### src/rtl/uk101_vram_arbiter.sv
// Single-port video RAM arbiter: fixed-latency scan-out fetch has priority,
// the CPU req/ack port fills the free RAM cycles.
module uk101_vram_arbiter #(
    parameter int ADDR_W       = 13,
    parameter int DATA_W       = 8,
    parameter int STARVE_LIMIT = 64
) (
    input  logic              clk_pixel,
    input  logic              reset_n,
    input  logic              vid_req,
    input  logic [ADDR_W-1:0] vid_addr,
    output logic [DATA_W-1:0] vid_data,
    output logic              vid_valid,
    input  logic              cpu_req,
    input  logic              cpu_we,
    input  logic [ADDR_W-1:0] cpu_addr,
    input  logic [DATA_W-1:0] cpu_wdata,
    output logic              cpu_ack,
    output logic [DATA_W-1:0] cpu_rdata,
    output logic              cpu_starve,
    input  logic              starve_clr,
    output logic [ADDR_W-1:0] ram_addr,
    output logic              ram_we,
    output logic [DATA_W-1:0] ram_wdata,
    input  logic [DATA_W-1:0] ram_rdata
);

    typedef enum logic [1:0] {
        C_IDLE = 2'd0,
        C_WR   = 2'd1,
        C_RD   = 2'd2
    } cpu_state_t;

    localparam logic [7:0] LIMIT_C = 8'(STARVE_LIMIT);

    cpu_state_t        state_q, state_d;
    logic [ADDR_W-1:0] ram_addr_q, ram_addr_d;
    logic              ram_we_q, ram_we_d;
    logic [DATA_W-1:0] ram_wdata_q, ram_wdata_d;
    logic [DATA_W-1:0] vid_data_q, vid_data_d;
    logic              vid_valid_q, vid_valid_d;
    logic [DATA_W-1:0] cpu_rdata_q, cpu_rdata_d;
    logic              cpu_ack_q, cpu_ack_d;
    logic              cpu_starve_q, cpu_starve_d;
    logic [7:0]        starve_cnt_q, starve_cnt_d;
    logic              tag1_vld_q, tag1_vld_d, tag1_cpu_q, tag1_cpu_d;
    logic              tag2_vld_q, tag2_vld_d, tag2_cpu_q, tag2_cpu_d;
    logic              grant_s;
    logic              cpu_rd_inflight_s;

    // Next-state logic: issue slot, read-return routing, CPU FSM and starvation tracking
    always_comb begin
        state_d      = state_q;
        ram_addr_d   = ram_addr_q;
        ram_we_d     = 1'b0;
        ram_wdata_d  = ram_wdata_q;
        vid_data_d   = vid_data_q;
        vid_valid_d  = 1'b0;
        cpu_rdata_d  = cpu_rdata_q;
        cpu_ack_d    = 1'b0;
        cpu_starve_d = cpu_starve_q;
        starve_cnt_d = starve_cnt_q;
        tag1_vld_d   = 1'b0;
        tag1_cpu_d   = 1'b0;
        tag2_vld_d   = tag1_vld_q;
        tag2_cpu_d   = tag1_cpu_q;

        grant_s           = (state_q == C_IDLE) && cpu_req && !vid_req;
        cpu_rd_inflight_s = (tag1_vld_q && tag1_cpu_q) || (tag2_vld_q && tag2_cpu_q);

        if (vid_req) begin
            ram_addr_d = vid_addr;
            tag1_vld_d = 1'b1;
            tag1_cpu_d = 1'b0;
        end else if (grant_s) begin
            ram_addr_d = cpu_addr;
            if (cpu_we) begin
                ram_we_d    = 1'b1;
                ram_wdata_d = cpu_wdata;
                cpu_ack_d   = 1'b1;
            end else begin
                tag1_vld_d = 1'b1;
                tag1_cpu_d = 1'b1;
            end
        end else begin
            ram_addr_d = ram_addr_q;
        end

        // The tag that left stage 2 names the owner of this cycle's ram_rdata
        if (tag2_vld_q) begin
            if (tag2_cpu_q) begin
                cpu_rdata_d = ram_rdata;
                cpu_ack_d   = 1'b1;
            end else begin
                vid_data_d  = ram_rdata;
                vid_valid_d = 1'b1;
            end
        end else begin
            vid_valid_d = 1'b0;
        end

        case (state_q)
            C_IDLE: begin
                if (grant_s) begin
                    state_d = cpu_we ? C_WR : C_RD;
                end else begin
                    state_d = C_IDLE;
                end
            end
            C_WR: state_d = C_IDLE;
            // Stay busy through the ack cycle so a held request is not regranted
            C_RD: begin
                if (cpu_rd_inflight_s) begin
                    state_d = C_RD;
                end else begin
                    state_d = C_IDLE;
                end
            end
            default: state_d = C_IDLE;
        endcase

        if (grant_s) begin
            starve_cnt_d = 8'd0;
        end else if ((state_q == C_IDLE) && cpu_req && (starve_cnt_q != 8'd255)) begin
            starve_cnt_d = starve_cnt_q + 8'd1;
        end else begin
            starve_cnt_d = starve_cnt_q;
        end

        if (starve_cnt_q == LIMIT_C) begin
            cpu_starve_d = 1'b1;
        end else if (starve_clr) begin
            cpu_starve_d = 1'b0;
        end else begin
            cpu_starve_d = cpu_starve_q;
        end
    end

    // State and output registers; reset discards any in-flight reads
    always_ff @(posedge clk_pixel or negedge reset_n) begin
        if (!reset_n) begin
            state_q      <= C_IDLE;
            ram_addr_q   <= '0;
            ram_we_q     <= 1'b0;
            ram_wdata_q  <= '0;
            vid_data_q   <= '0;
            vid_valid_q  <= 1'b0;
            cpu_rdata_q  <= '0;
            cpu_ack_q    <= 1'b0;
            cpu_starve_q <= 1'b0;
            starve_cnt_q <= 8'd0;
            tag1_vld_q   <= 1'b0;
            tag1_cpu_q   <= 1'b0;
            tag2_vld_q   <= 1'b0;
            tag2_cpu_q   <= 1'b0;
        end else begin
            state_q      <= state_d;
            ram_addr_q   <= ram_addr_d;
            ram_we_q     <= ram_we_d;
            ram_wdata_q  <= ram_wdata_d;
            vid_data_q   <= vid_data_d;
            vid_valid_q  <= vid_valid_d;
            cpu_rdata_q  <= cpu_rdata_d;
            cpu_ack_q    <= cpu_ack_d;
            cpu_starve_q <= cpu_starve_d;
            starve_cnt_q <= starve_cnt_d;
            tag1_vld_q   <= tag1_vld_d;
            tag1_cpu_q   <= tag1_cpu_d;
            tag2_vld_q   <= tag2_vld_d;
            tag2_cpu_q   <= tag2_cpu_d;
        end
    end

    assign ram_addr   = ram_addr_q;
    assign ram_we     = ram_we_q;
    assign ram_wdata  = ram_wdata_q;
    assign vid_data   = vid_data_q;
    assign vid_valid  = vid_valid_q;
    assign cpu_rdata  = cpu_rdata_q;
    assign cpu_ack    = cpu_ack_q;
    assign cpu_starve = cpu_starve_q;

endmodule

### config.mk
export PLATFORM = ihp-sg13g2
export DESIGN_NAME = uk101_vram_arbiter
export DESIGN_NICKNAME = d
export VERILOG_FILES = /design/src/rtl/uk101_vram_arbiter.sv
export SDC_FILE = /design/constraint.sdc
export NUM_CORES = 1
export LEC_CHECK = 0
export CORE_UTILIZATION = 54
export DETAILED_ROUTE_END_ITERATION = 7
export DONT_BUFFER_PORTS = 1
export GPL_ROUTABILITY_DRIVEN = 0
export HOLD_SLACK_MARGIN = 0.08
export PLACE_DENSITY = 0.78
export SLEW_MARGIN = 5
export SYNTH_ARGS = -nofsm -noshare
export SYNTH_HDL_FRONTEND = slang
export SYNTH_SLANG_ARGS = --single-unit
export TNS_END_PERCENT = 10
### constraint.sdc
create_clock -name clk_pixel -period 0.9 [get_ports clk_pixel]
set_input_delay 0.09 -clock clk_pixel [delete_from_list [all_inputs] [get_ports clk_pixel]]
set_output_delay 0.09 -clock clk_pixel [all_outputs]
set_load 0.005 [all_outputs]
==> results of run 1 <==
cell type report:
| type | count | area share (%) |
|---|---|---|
| inverters | 5 | 0.6303 |
| repair buffers | 60 | 17.47 |
| clock buffers | 9 | 2.521 |
| multi-input cells | 104 | 27.98 |
| flip-flops and latches | 54 | 51.19 |
| clock inverters | 2 | 0.2101 |
layer usage:
metal | track usage, % | routed length, um | vias up | share of wire, %
Metal1 | - | - | 782 | -
Metal2 | 20.54 | 4764 | 713 | 57
Metal3 | 10.85 | 3262 | 36 | 39
Metal4 | 0.3667 | 270 | 0 | 3.3
Metal5 | 0 | 0 | - | 0
flip-flops by register name, summed over array words and instances (netlist names), 8 cells and up:
name	cells
ram_addr	13
vid_data	8
ram_wdata	8
starve_cnt_q	8
cpu_rdata	8
Yosys cell counts, types with 2 or more instances:
library cell	instances	area, um2
a21oi_1	8	72.58
nand3_1	5	45.36
nand2_1	7	50.80
dfrbpq_1	54	2645
nor2_1	2	14.52
nor3_1	4	36.29
and2_1	5	45.36
buf_8	3	70.76
mux2_1	50	907.2
a22oi_1	3	32.55
buf_4	2	29.03
nand2b_1	2	18.14
nor2b_1	2	18.14
a21o_1	2	25.40
inv_1	4	21.77
o21ai_1	5	45.36
nand4_1	3	32.66
buf_1	2	14.52
per-stage QoR:
step	cells	setup slack [ns]
global placement	181	-0.01585
finish	234	-0.03095
global route	234	-0.07687
floorplan	170	0.02154
CTS	234	-0.02468
detailed placement	181	-0.05815
layout by cell type, fill, tap and decap left out, drive strengths merged, types with 2 or more instances in the layout:
cell type,instances
a21o,2
nand2,7
nand3,5
mux2,50
nor2,3
and2,5
buf,28
nor2b,2
inv,7
nor3,4
and3,2
a21oi,8
a22oi,3
nand2b,2
nand4,3
dlygate4sd3,41
o21ai,5
dfrbpq,54
cells by family after synthesis:
| family | Yosys count | share of synthesized area, % |
|---|---|---|
| compound gates | 19 | 4.519 |
| simple gates | 35 | 7.666 |
| mux | 50 | 21.53 |
| flops | 54 | 62.79 |
| buf+inv | 12 | 3.488 |
power groups by stage:
| stage | Clock [W] | Combinational [W] | Sequential [W] |
|---|---|---|---|
| floorplan | 0 | 0.000331 | 0.00378 |
| global placement | 0 | 0.000375 | 0.00385 |
| detailed placement | 0 | 0.000396 | 0.00386 |
| CTS | 0.000882 | 0.000528 | 0.00382 |
| global route | 0.000951 | 0.000603 | 0.00385 |
| finish | 0.000854 | 0.000553 | 0.00382 |
what timing repair did:
item,4_1_cts,5_1_grt
pin swaps,5,10
resized for setup,7,9
setup buffers,1,0
cloned,0,0
endpoints found under the setup margin,28,29
endpoints found under the hold margin,102,54
worst reg2reg max path, stage by stage (launching register included):
cell and delay (ns):
dfrbpq_2 0.20, nor2_2 0.06, and2_2 0.15, buf_8 0.11, mux2_1 0.17, mux2_1 0.13
path summary, 6_finish.rpt:
check                                  from              end  slack [ns]  cells past startpoint
worst max-delay path             state_q[1]      ram_addr[4]       -0.03                      5
worst min-delay path                reset_n  starve_cnt_q[5]       -0.04                      0
worst max register to register   state_q[1]      ram_addr[4]       -0.03                      5
worst min register to register   tag1_cpu_q       tag2_cpu_q        0.21                      0
max in group asynchronous           reset_n      ram_addr[3]        0.91                      0
min in group clk_pixel          cpu_addr[5]      ram_addr[5]        0.09                      2
==> summary.md, run 1 <==
| Metric | Value |
|---|---|
| Status | `complete, but fails checks` |
| Failing checks | `hold timing, setup timing` |
| First-pass GRT wire length | `12790 um` |
| Fin worst setup slack | `-0.03095 ns` |
| Placed inst area | `4267 um2` |
| Fraction of layout cells with a size suffix above 1 | `about 12%` |
| Wire length per cell after detailed routing | `35.45 um` |
| Sequential cell area | `2653 um2` |
| Root buf cell | `buf_4` |
| Max-cap violations | `0` |
| Layout Utilization | `70.94%` |
| Vias in the first global route | `1681` |
| Hold Path Class | `in -> async` |
| Final setup viols | `9` |
| Total power | `0.005224 W` |
| CTS clk-pin slew, worst paths | `~0.050 ns` |
| CP Launch Type | `register` |
| CP cell instances | `nor2_2 > and2_2 > buf_8 > mux2_1 > mux2_1` |
| Synth Flop Type | `dfrbpq_1` |
| Register area share after synthesis | `between 60% and 70%` |
| Dpl hpwl | `5871 um` |
| GRT Total Usage | `under 10%` |
| Row Count | `22` |
| Die area | `15210 um2` |
| Headroom to the max-slew limit | `87.87%` |
| Max Transition Viols Final | `0` |
| Syn_nets | `roughly 220` |
| CTS Buf Count | `9` |
| Die Ht | `~120 um` |
| Post-synth cell types | `25` |
| Syn Std Cell Area | `approximately 4200 um2` |
| CP Capture Type | `register` |
| CP dominant cell by count | `mux2_1` |
| Antenna violations before repair | `0` |
| Worst vdd ir | `7674 uV` |
| Max-fanout violation count | `0` |
| Area delta synth->final | `23.00%` |
| Final Instance Area | `5182 um2` |
| DRT iter0 DRCs | `67` |
| Drt total wl | `about 8300 um` |
| Leakage | `~180 nW` |
| Sequential share of power | `between 70% and 80%` |
| Crit Path Category | `reg -> reg` |
| Area of the multi-input gates | `between 1000 and 1500 um2` |
| Clock sink total | `54` |
| Tcrit/Tclk final | `103.4%` |
| Post-route setup TNS | `-0.1300 ns` |
| Initial core utilization | `between 50% and 60%` |
| I/O pin count | `89` |
| FILL cells | `280` |
| Worst Tran Pin Value | `a little over 0.3 ns` |
| Fmax | `approximately 1.1 GHz` |
| Grt total ovfl | `0` |
| Switching pwr | `roughly 0.00084 W` |
| Via Count | `1531` |
| Nets@finish | `282` |
| Logic pwr share | `a little over a tenth` |
| CTS tree | `built` |
| Largest net degree at the start of global routing | `55` |
| Later-pin clock latency in the skew report | `around 0.23 ns` |
| Data required, critical path | `between 1 and 1.5 ns` |
| Crit path time final | `between 0.9 and 1 ns` |
| Largest fanout on the critical path | `8` |
| Hold buffers post-CTS | `between 40 and 50` |
| Power density cells | `slightly above 1000 nW/um2` |
| Die X | `roughly 120 um` |
| DRC viols | `0` |
| Vias per cell | `between 6 and 7` |
| Core area | `between 7000 and 8000 um2` |
| CP bufs+invs | `1` |
| Yosys reg bits | `54` |
| Syn avg cell area | `24.78 um2` |
| Clk_skew | `~0.0055 ns` |
| DRT Pass-1 Iters | `4` |
| Internal Power | `0.004387 W` |
| Net Sw Frac | `between 10% and 20%` |
| Antenna viol nets, final | `0` |
| Clock buffer depth | `2` |
| Clk pwr share | `16.3%` |
| Top delay family on crit path | `multiplexers` |
| Slowest cell delay on critical path | `around 0.20 ns` |
| Antenna Diode Count | `0` |
| Final hold violation count | `between 50 and 60` |
| Synth warn | `1` |
| Hold slack | `-0.04443 ns` |
| Synth Instances | `170` |
| RSZ-0062 raised after global routing | `yes` |
| CTS H-tree lvls | `3` |
| Max stage delay cell, worst path | `dfrbpq_2` |
| CP arrival | `1.04 ns` |
| Port-buffer cells | `0` |
| Tap Cells | `0` |
(Power assumes the default switching activity.)
==> run 2: changes to the inputs <==
--- a/config.mk
+++ b/config.mk
@@ -10,7 +10,7 @@
 export DONT_BUFFER_PORTS = 1
 export GPL_ROUTABILITY_DRIVEN = 0
 export HOLD_SLACK_MARGIN = 0.08
-export PLACE_DENSITY = 0.78
+export PLACE_DENSITY = 0.84
 export SLEW_MARGIN = 5
 export SYNTH_ARGS = -nofsm -noshare
 export SYNTH_HDL_FRONTEND = slang
==> summary.md, run 2 (synthesis gave the netlist of run 1 again) <==
| Metric | Value |
|---|---|
| Drt total wl | `8999 um (+8.5%)` |
| Clk_skew | `0.005556 ns (+0.00007975 ns)` |
| Failing checks | `hold timing, setup timing` |
| Crit Path Category | `reg -> reg` |
| Worst vdd ir | `8689 uV (+13%)` |
| Port-buffer cells | `0 (unchanged)` |
| Reg2reg end | `ram_addr[0]` |
| Largest net degree at the start of global routing | `55 (unchanged)` |
| CP dominant cell by count | `mux2_1` |
| Nets@finish | `286 (+1.4%)` |
| R2r setup slk | `-0.02 ns (+0.02 ns)` |
| Later-pin clock latency in the skew report | `0.24 ns (about the same)` |
| Fin worst setup slack | `-0.01576 ns (+0.01519 ns)` |
| RR Startpoint | `state_q[1]` |
| Initial core utilization | `57.68% (unchanged)` |
| Grt total ovfl | `0 (unchanged)` |
| Clock sink total | `54 (unchanged)` |
| CTS Buf Count | `9 (unchanged)` |
| Vias in the first global route | `1639 (-2.5%)` |
| Worst Tran Pin Value | `0.2013 ns (-0.1029 ns)` |
| Root buf cell | `buf_4` |
| DRT iter0 DRCs | `75 (+12%)` |
| Data required, critical path | `1.02 ns (about the same)` |
| Commonest non-fill, non-tap cell in the layout | `mux2_1` |
| CP bufs+invs | `1 (unchanged)` |
| CP cell instances | `nor2_2 > and2_2 > buf_8 > mux2_1 > mux2_1` |
| Clock buffer depth | `2 (unchanged)` |
| Area delta synth->final | `25.41%` |
| Post-route setup TNS | `-0.03995 ns (+0.09005 ns)` |
| Most frequent cells in the layout | `mux2_1, dfrbpq_1, dlygate4sd3_1` |
| CTS H-tree lvls | `3 (unchanged)` |
| Hold slack | `-0.04937 ns (-0.004944 ns)` |
| DRT Pass-1 Iters | `4 (unchanged)` |
| Fraction of layout cells with a size suffix above 1 | `14.29% (+1.9 points)` |
| DRC viols | `0 (unchanged)` |
| RSZ-0062 raised after global routing | `yes` |
| FILL cells | `283 (+1.1%)` |
| Antenna Diode Count | `0 (unchanged)` |
| Via Count | `1635 (+6.8%)` |
| Core area | `7305 um2 (unchanged)` |
| Tap Cells | `0 (unchanged)` |
| Row Count | `22 (unchanged)` |
| Largest fanout on the critical path | `5 (-3)` |
| Status | `complete, but fails checks` |
| Vias per cell | `6.870 (+5.0%)` |
| GRT Total Usage | `8.033% (+0.42 points)` |
| Fmax | `1.092 GHz (+1.7%)` |
| Top delay family on crit path | `multiplexers` |
| Max stage delay cell, worst path | `dfrbpq_2` |
| Tcrit/Tclk final | `101.8% (-1.7 points)` |
| Antenna viol nets, final | `0 (unchanged)` |
| Crit path time final | `0.9158 ns (-0.01519 ns)` |
| Headroom to the max-slew limit | `91.97% (+4.1 points)` |
| Die X | `123.3 um (unchanged)` |
| I/O pin count | `89 (unchanged)` |
| CP Launch Type | `register` |
| Power density cells | `998.7 nW/um2 (-0.93%)` |
| Die area | `15210 um2 (unchanged)` |
| Final hold violation count | `54 (unchanged)` |
| Largest register FFs | `13 (unchanged)` |
| Max-cap violations | `0 (unchanged)` |
| First-pass GRT wire length | `13370 um (+4.5%)` |
| Die Ht | `123.3 um (unchanged)` |
| Leakage | `176.4 nW (-2.4%)` |
| CP Capture Type | `register` |
| Dpl hpwl | `5714 um (-2.7%)` |
| Hold Path Class | `in -> async` |
| Wire length per cell after detailed routing | `37.81 um (+6.7%)` |
| CTS tree | `built` |
| Slowest cell delay on critical path | `0.19 ns (about the same)` |
| Reg2Reg Depth | `5 (unchanged)` |
| CP arrival | `1.03 ns (about the same)` |
| Max Transition Viols Final | `0 (unchanged)` |
| Max-fanout violation count | `0 (unchanged)` |
| CTS clk-pin slew, worst paths | `0.05 ns (about the same)` |
| Antenna violations before repair | `0 (unchanged)` |
| Final setup viols | `4 (-5)` |
run 2: repair_timing:
action,CTS,global route
cloned,0,0
pin swaps,3,11
hold buffers,43,2
setup buffers,1,3
setup endpoints to repair,23,36
gates resized for setup,6,16
endpoints found under the hold margin,102,56
run 2: how the worst max path moves through the flow:
| stage | slack, ns | end | start | cells past startpoint |
|---|---|---|---|---|
| after floorplan | 0.02 | starve_cnt_q[6] | starve_cnt_q[0] | 5 |
| after global placement | 0.02 | starve_cnt_q[2] | state_q[1] | 6 |
| after detailed placement | -0.03 | starve_cnt_q[5] | starve_cnt_q[1] | 4 |
| after CTS | -0.01 | ram_addr[5] | state_q[1] | 5 |
| after global routing | -0.06 | ram_addr[0] | state_q[1] | 5 |
| final | -0.02 | ram_addr[0] | state_q[1] | 5 |
run 2: report_power, final:
group          internal [W]  switching [W]  total (W)
clock              0.000376       0.000502   0.000878
combinational      0.000393       0.000181   0.000574
sequential          0.00364       0.000190    0.00383
total               0.00440       0.000873    0.00528
run 2: metrics by stage:
stage               std cells  util [%]  instance area [um2]  setup slack (ns)  total power (W)
global placement          178     58.30                 4258           0.02044         0.004219
floorplan                 170         -                 4213           0.02154         0.004112
finish                    238     72.33                 5284          -0.01576         0.005277
detailed placement        178     58.30                 4258          -0.03094         0.004247
CTS                       233     70.32                 5137          -0.01304         0.005230
global route              238     72.33                 5284          -0.06494         0.005432
run 2: layout make-up:
cell class / instances / area, um2 / share of cell area, %
Multi-Input combinational cell: 104 / 1452 / 27.47
Clock inverter: 2 / 10.89 / 0.2060
Sequential cell: 54 / 2654 / 50.24
Clock buffer: 9 / 130.6 / 2.473
Timing Repair Buffer: 64 / 1003 / 18.99
Inverter: 5 / 32.66 / 0.6181
run 2: per-layer routing:
| layer | vias up | global-route usage (%) | wire length, um |
|---|---|---|---|
| Metal2 | 800 | 22.86 | 5172 |
| Metal1 | 784 | - | - |
| Metal4 | 0 | 0.4890 | 307 |
| Metal5 | - | 0 | 0 |
| Metal3 | 51 | 10.49 | 3520 |
==> run 3: changes to the inputs <==
--- a/config.mk
+++ b/config.mk
@@ -6,6 +6,7 @@
 export NUM_CORES = 1
 export LEC_CHECK = 0
 export CORE_UTILIZATION = 54
+export CTS_BUF_LIST = sg13g2_buf_16
 export DETAILED_ROUTE_END_ITERATION = 7
 export DONT_BUFFER_PORTS = 1
 export GPL_ROUTABILITY_DRIVEN = 0
==> constraint.sdc (replaced) <==
create_clock -name clk_pixel -period 0.8 [get_ports clk_pixel]
set_input_delay 0.08 -clock clk_pixel [delete_from_list [all_inputs] [get_ports clk_pixel]]
set_output_delay 0.08 -clock clk_pixel [all_outputs]
set_load 0.005 [all_outputs]
==> summary.md, run 3 (synthesis gave the netlist of run 1 again) <==
| Metric | Value |
|---|---|
| Most frequent cells in the layout | `mux2_1, dfrbpq_1, dlygate4sd3_1` |
| Status | `complete, but fails checks` |
| Placed inst area | `4365 um2 (+2.5%)` |
| Wire length per cell after detailed routing | `35.07 um (-7.3%)` |
| Die Ht | `123.3 um (unchanged)` |
| Grt total ovfl | `0 (unchanged)` |
| Vias in the first global route | `1615 (-1.5%)` |
| Clock sink total | `54 (unchanged)` |
| Fin worst setup slack | `-0.1029 ns (-0.08710 ns)` |
| Max stage delay cell, worst path | `dfrbpq_2` |
| CP dominant cell by count | `mux2_1` |
| DR WL Metal4 | `261 um (-15%)` |
| Reg2Reg Depth | `5 (unchanged)` |
| FILL cells | `264 (-6.7%)` |
| Leakage | `175.4 nW (-0.55%)` |
| Drt total wl | `8346 um (-7.3%)` |
| RR Startpoint | `ram_we` |
| CP arrival | `0.94 ns (-0.09 ns)` |
| Largest register FFs | `13 (unchanged)` |
| CP Capture Type | `register` |
| Final Instance Area | `5412 um2 (+2.4%)` |
| CP cell instances | `nor2_2 > and2_2 > buf_8 > mux2_1 > mux2_1` |
| Area delta synth->final | `28.47%` |
| Crit. Startpoint | `ram_we` |
| Antenna Diode Count | `0 (unchanged)` |
| Largest net degree at the start of global routing | `55 (unchanged)` |
| First-pass GRT wire length | `12680 um (-5.2%)` |
| Power density cells | `1356 nW/um2 (+36%)` |
| CTS clk-pin slew, worst paths | `0.02 ns (-0.03 ns)` |
| WP depth | `5 (unchanged)` |
| Later-pin clock latency in the skew report | `0.16 ns (-0.08 ns)` |
| Tcrit/Tclk final | `112.9% (+11 points)` |
| Antenna viol nets, final | `0 (unchanged)` |
| Max-cap violations | `0 (unchanged)` |
| Final setup viols | `31 (+27)` |
| Total power | `0.007339 W (+39%)` |
| Hold buffers post-CTS | `33 (-23%)` |
| Metal3 routed WL | `3256 um (-7.5%)` |
| Layout Utilization | `74.09% (+1.8 points)` |
| Row Count | `22 (unchanged)` |
| Clk_skew | `0.003479 ns (-0.002077 ns)` |
| CTS H-tree lvls | `3 (unchanged)` |
| Metal2 wire length | `4828 um (-6.7%)` |
| Worst vdd ir | `9476 uV (+9.1%)` |
| Worst Tran Pin Value | `0.2370 ns (+0.03568 ns)` |
| Hold slack | `0.01863 ns (+0.06800 ns)` |
| Vias per cell | `6.542 (-4.8%)` |
| CP bufs+invs | `1 (unchanged)` |
| Core area | `7305 um2 (unchanged)` |
| Clock buffer depth | `2 (unchanged)` |
| Antenna violations before repair | `0 (unchanged)` |
| Die X | `123.3 um (unchanged)` |
| Fraction of layout cells with a size suffix above 1 | `14.29% (unchanged)` |
| Nets@finish | `283 (-1.0%)` |
| Hold Path Class | `in -> async` |
| Max-fanout violation count | `0 (unchanged)` |
| Tap Cells | `0 (unchanged)` |
| CTS tree | `built` |
| I/O pin count | `89 (unchanged)` |
| Uppermost layer routed | `Metal4` |
| R2r setup slk | `-0.10 ns (-0.09 ns)` |
| Top delay family on crit path | `multiplexers` |
| Final hold violation count | `0 (-100%)` |
| Post-route setup TNS | `-2.107 ns (-2.068 ns)` |
| Slowest cell delay on critical path | `0.18 ns (about the same)` |
| Failing checks | `setup timing` |
| Dpl hpwl | `5941 um (+4.0%)` |
| Commonest non-fill, non-tap cell in the layout | `mux2_1` |
| CP Launch Type | `register` |
| Data required, critical path | `0.84 ns (-0.18 ns)` |
| GRT Total Usage | `7.639% (-0.39 points)` |
| RSZ-0062 raised after global routing | `yes` |
| Largest fanout on the critical path | `8 (+3)` |
| Root buf cell | `buf_16` |
| Reg2reg end | `ram_addr[4]` |
| End of the critical path | `ram_addr[4]` |
| DRT Pass-1 Iters | `4 (unchanged)` |
| Crit Path Category | `reg -> reg` |
| Max Transition Viols Final | `0 (unchanged)` |
| Via Count | `1557 (-4.8%)` |
| Fmax | `1.108 GHz (+1.4%)` |
| Port-buffer cells | `0 (unchanged)` |
| CTS Buf Count | `9 (unchanged)` |
| Initial core utilization | `57.68% (unchanged)` |
| DRT iter0 DRCs | `84 (+12%)` |
| Die area | `15210 um2 (unchanged)` |
| DRC viols | `0 (unchanged)` |
| Crit path time final | `0.9029 ns (-0.01290 ns)` |
| Headroom to the max-slew limit | `90.55% (-1.4 points)` |
-- run 3: layout make-up --
class | instances | area (um2) | share of cell area (%)
Sequential cell | 54 | 2654 | 49.04
Multi-Input combinational cell | 104 | 1442 | 26.65
Timing Repair Buffer | 61 | 847.3 | 15.66
Clock buffer | 9 | 408.2 | 7.543
Inverter | 5 | 32.66 | 0.6034
Clock inverter | 5 | 27.22 | 0.5028
-- run 3: worst register-to-register path: cells and delay by family, from the launching register on --
| kind | cells | stage delay [ns] |
|---|---|---|
| mux | 2 | 0.29 |
| simple gates | 2 | 0.22 |
| flops | 1 | 0.18 |
| buf+inv | 1 | 0.11 |
-- run 3: power breakdown --
group          switching [W]  total, W  internal [W]
Sequential          0.000205   0.00432       0.00411
Combinational       0.000191  0.000606      0.000416
Clock               0.000763   0.00242       0.00165
Total                0.00116   0.00734       0.00618
-- run 3: metal layers --
layer / vias to the layer above / track usage (%)
Metal4: 0 / 0
Metal5: - / 0
Metal1: 792 / -
Metal3: 36 / 10.14
Metal2: 729 / 21.97
-- run 3: per-stage QoR --
step,setup WS [ns],cells
floorplan,-0.03418,170
global placement,-0.06047,187
detailed placement,-0.1097,187
CTS,-0.1022,236
global route,-0.1433,238
finish,-0.1029,238
-- run 3: how the worst min path moves through the flow --
stage               startpoint         endpoint  slack [ns]  depth (start not counted)
finish                 reset_n       cpu_starve        0.02                          0
global route           reset_n       cpu_starve        0.02                          0
CTS                    reset_n       cpu_starve        0.03                          0
detailed placement     reset_n  starve_cnt_q[6]        0.20                          0
global placement       vid_req       tag1_vld_q        0.19                          2
floorplan              reset_n          cpu_ack        0.18                          0
-- run 3: timing repair --
action | in CTS | in global routing
gates resized for setup | 5 | 7
endpoints found under the hold margin | 100 | 54
setup buffers | 2 | 2
pin swaps | 9 | 4
endpoints found under the setup margin | 38 | 39
gates cloned | 0 | 0
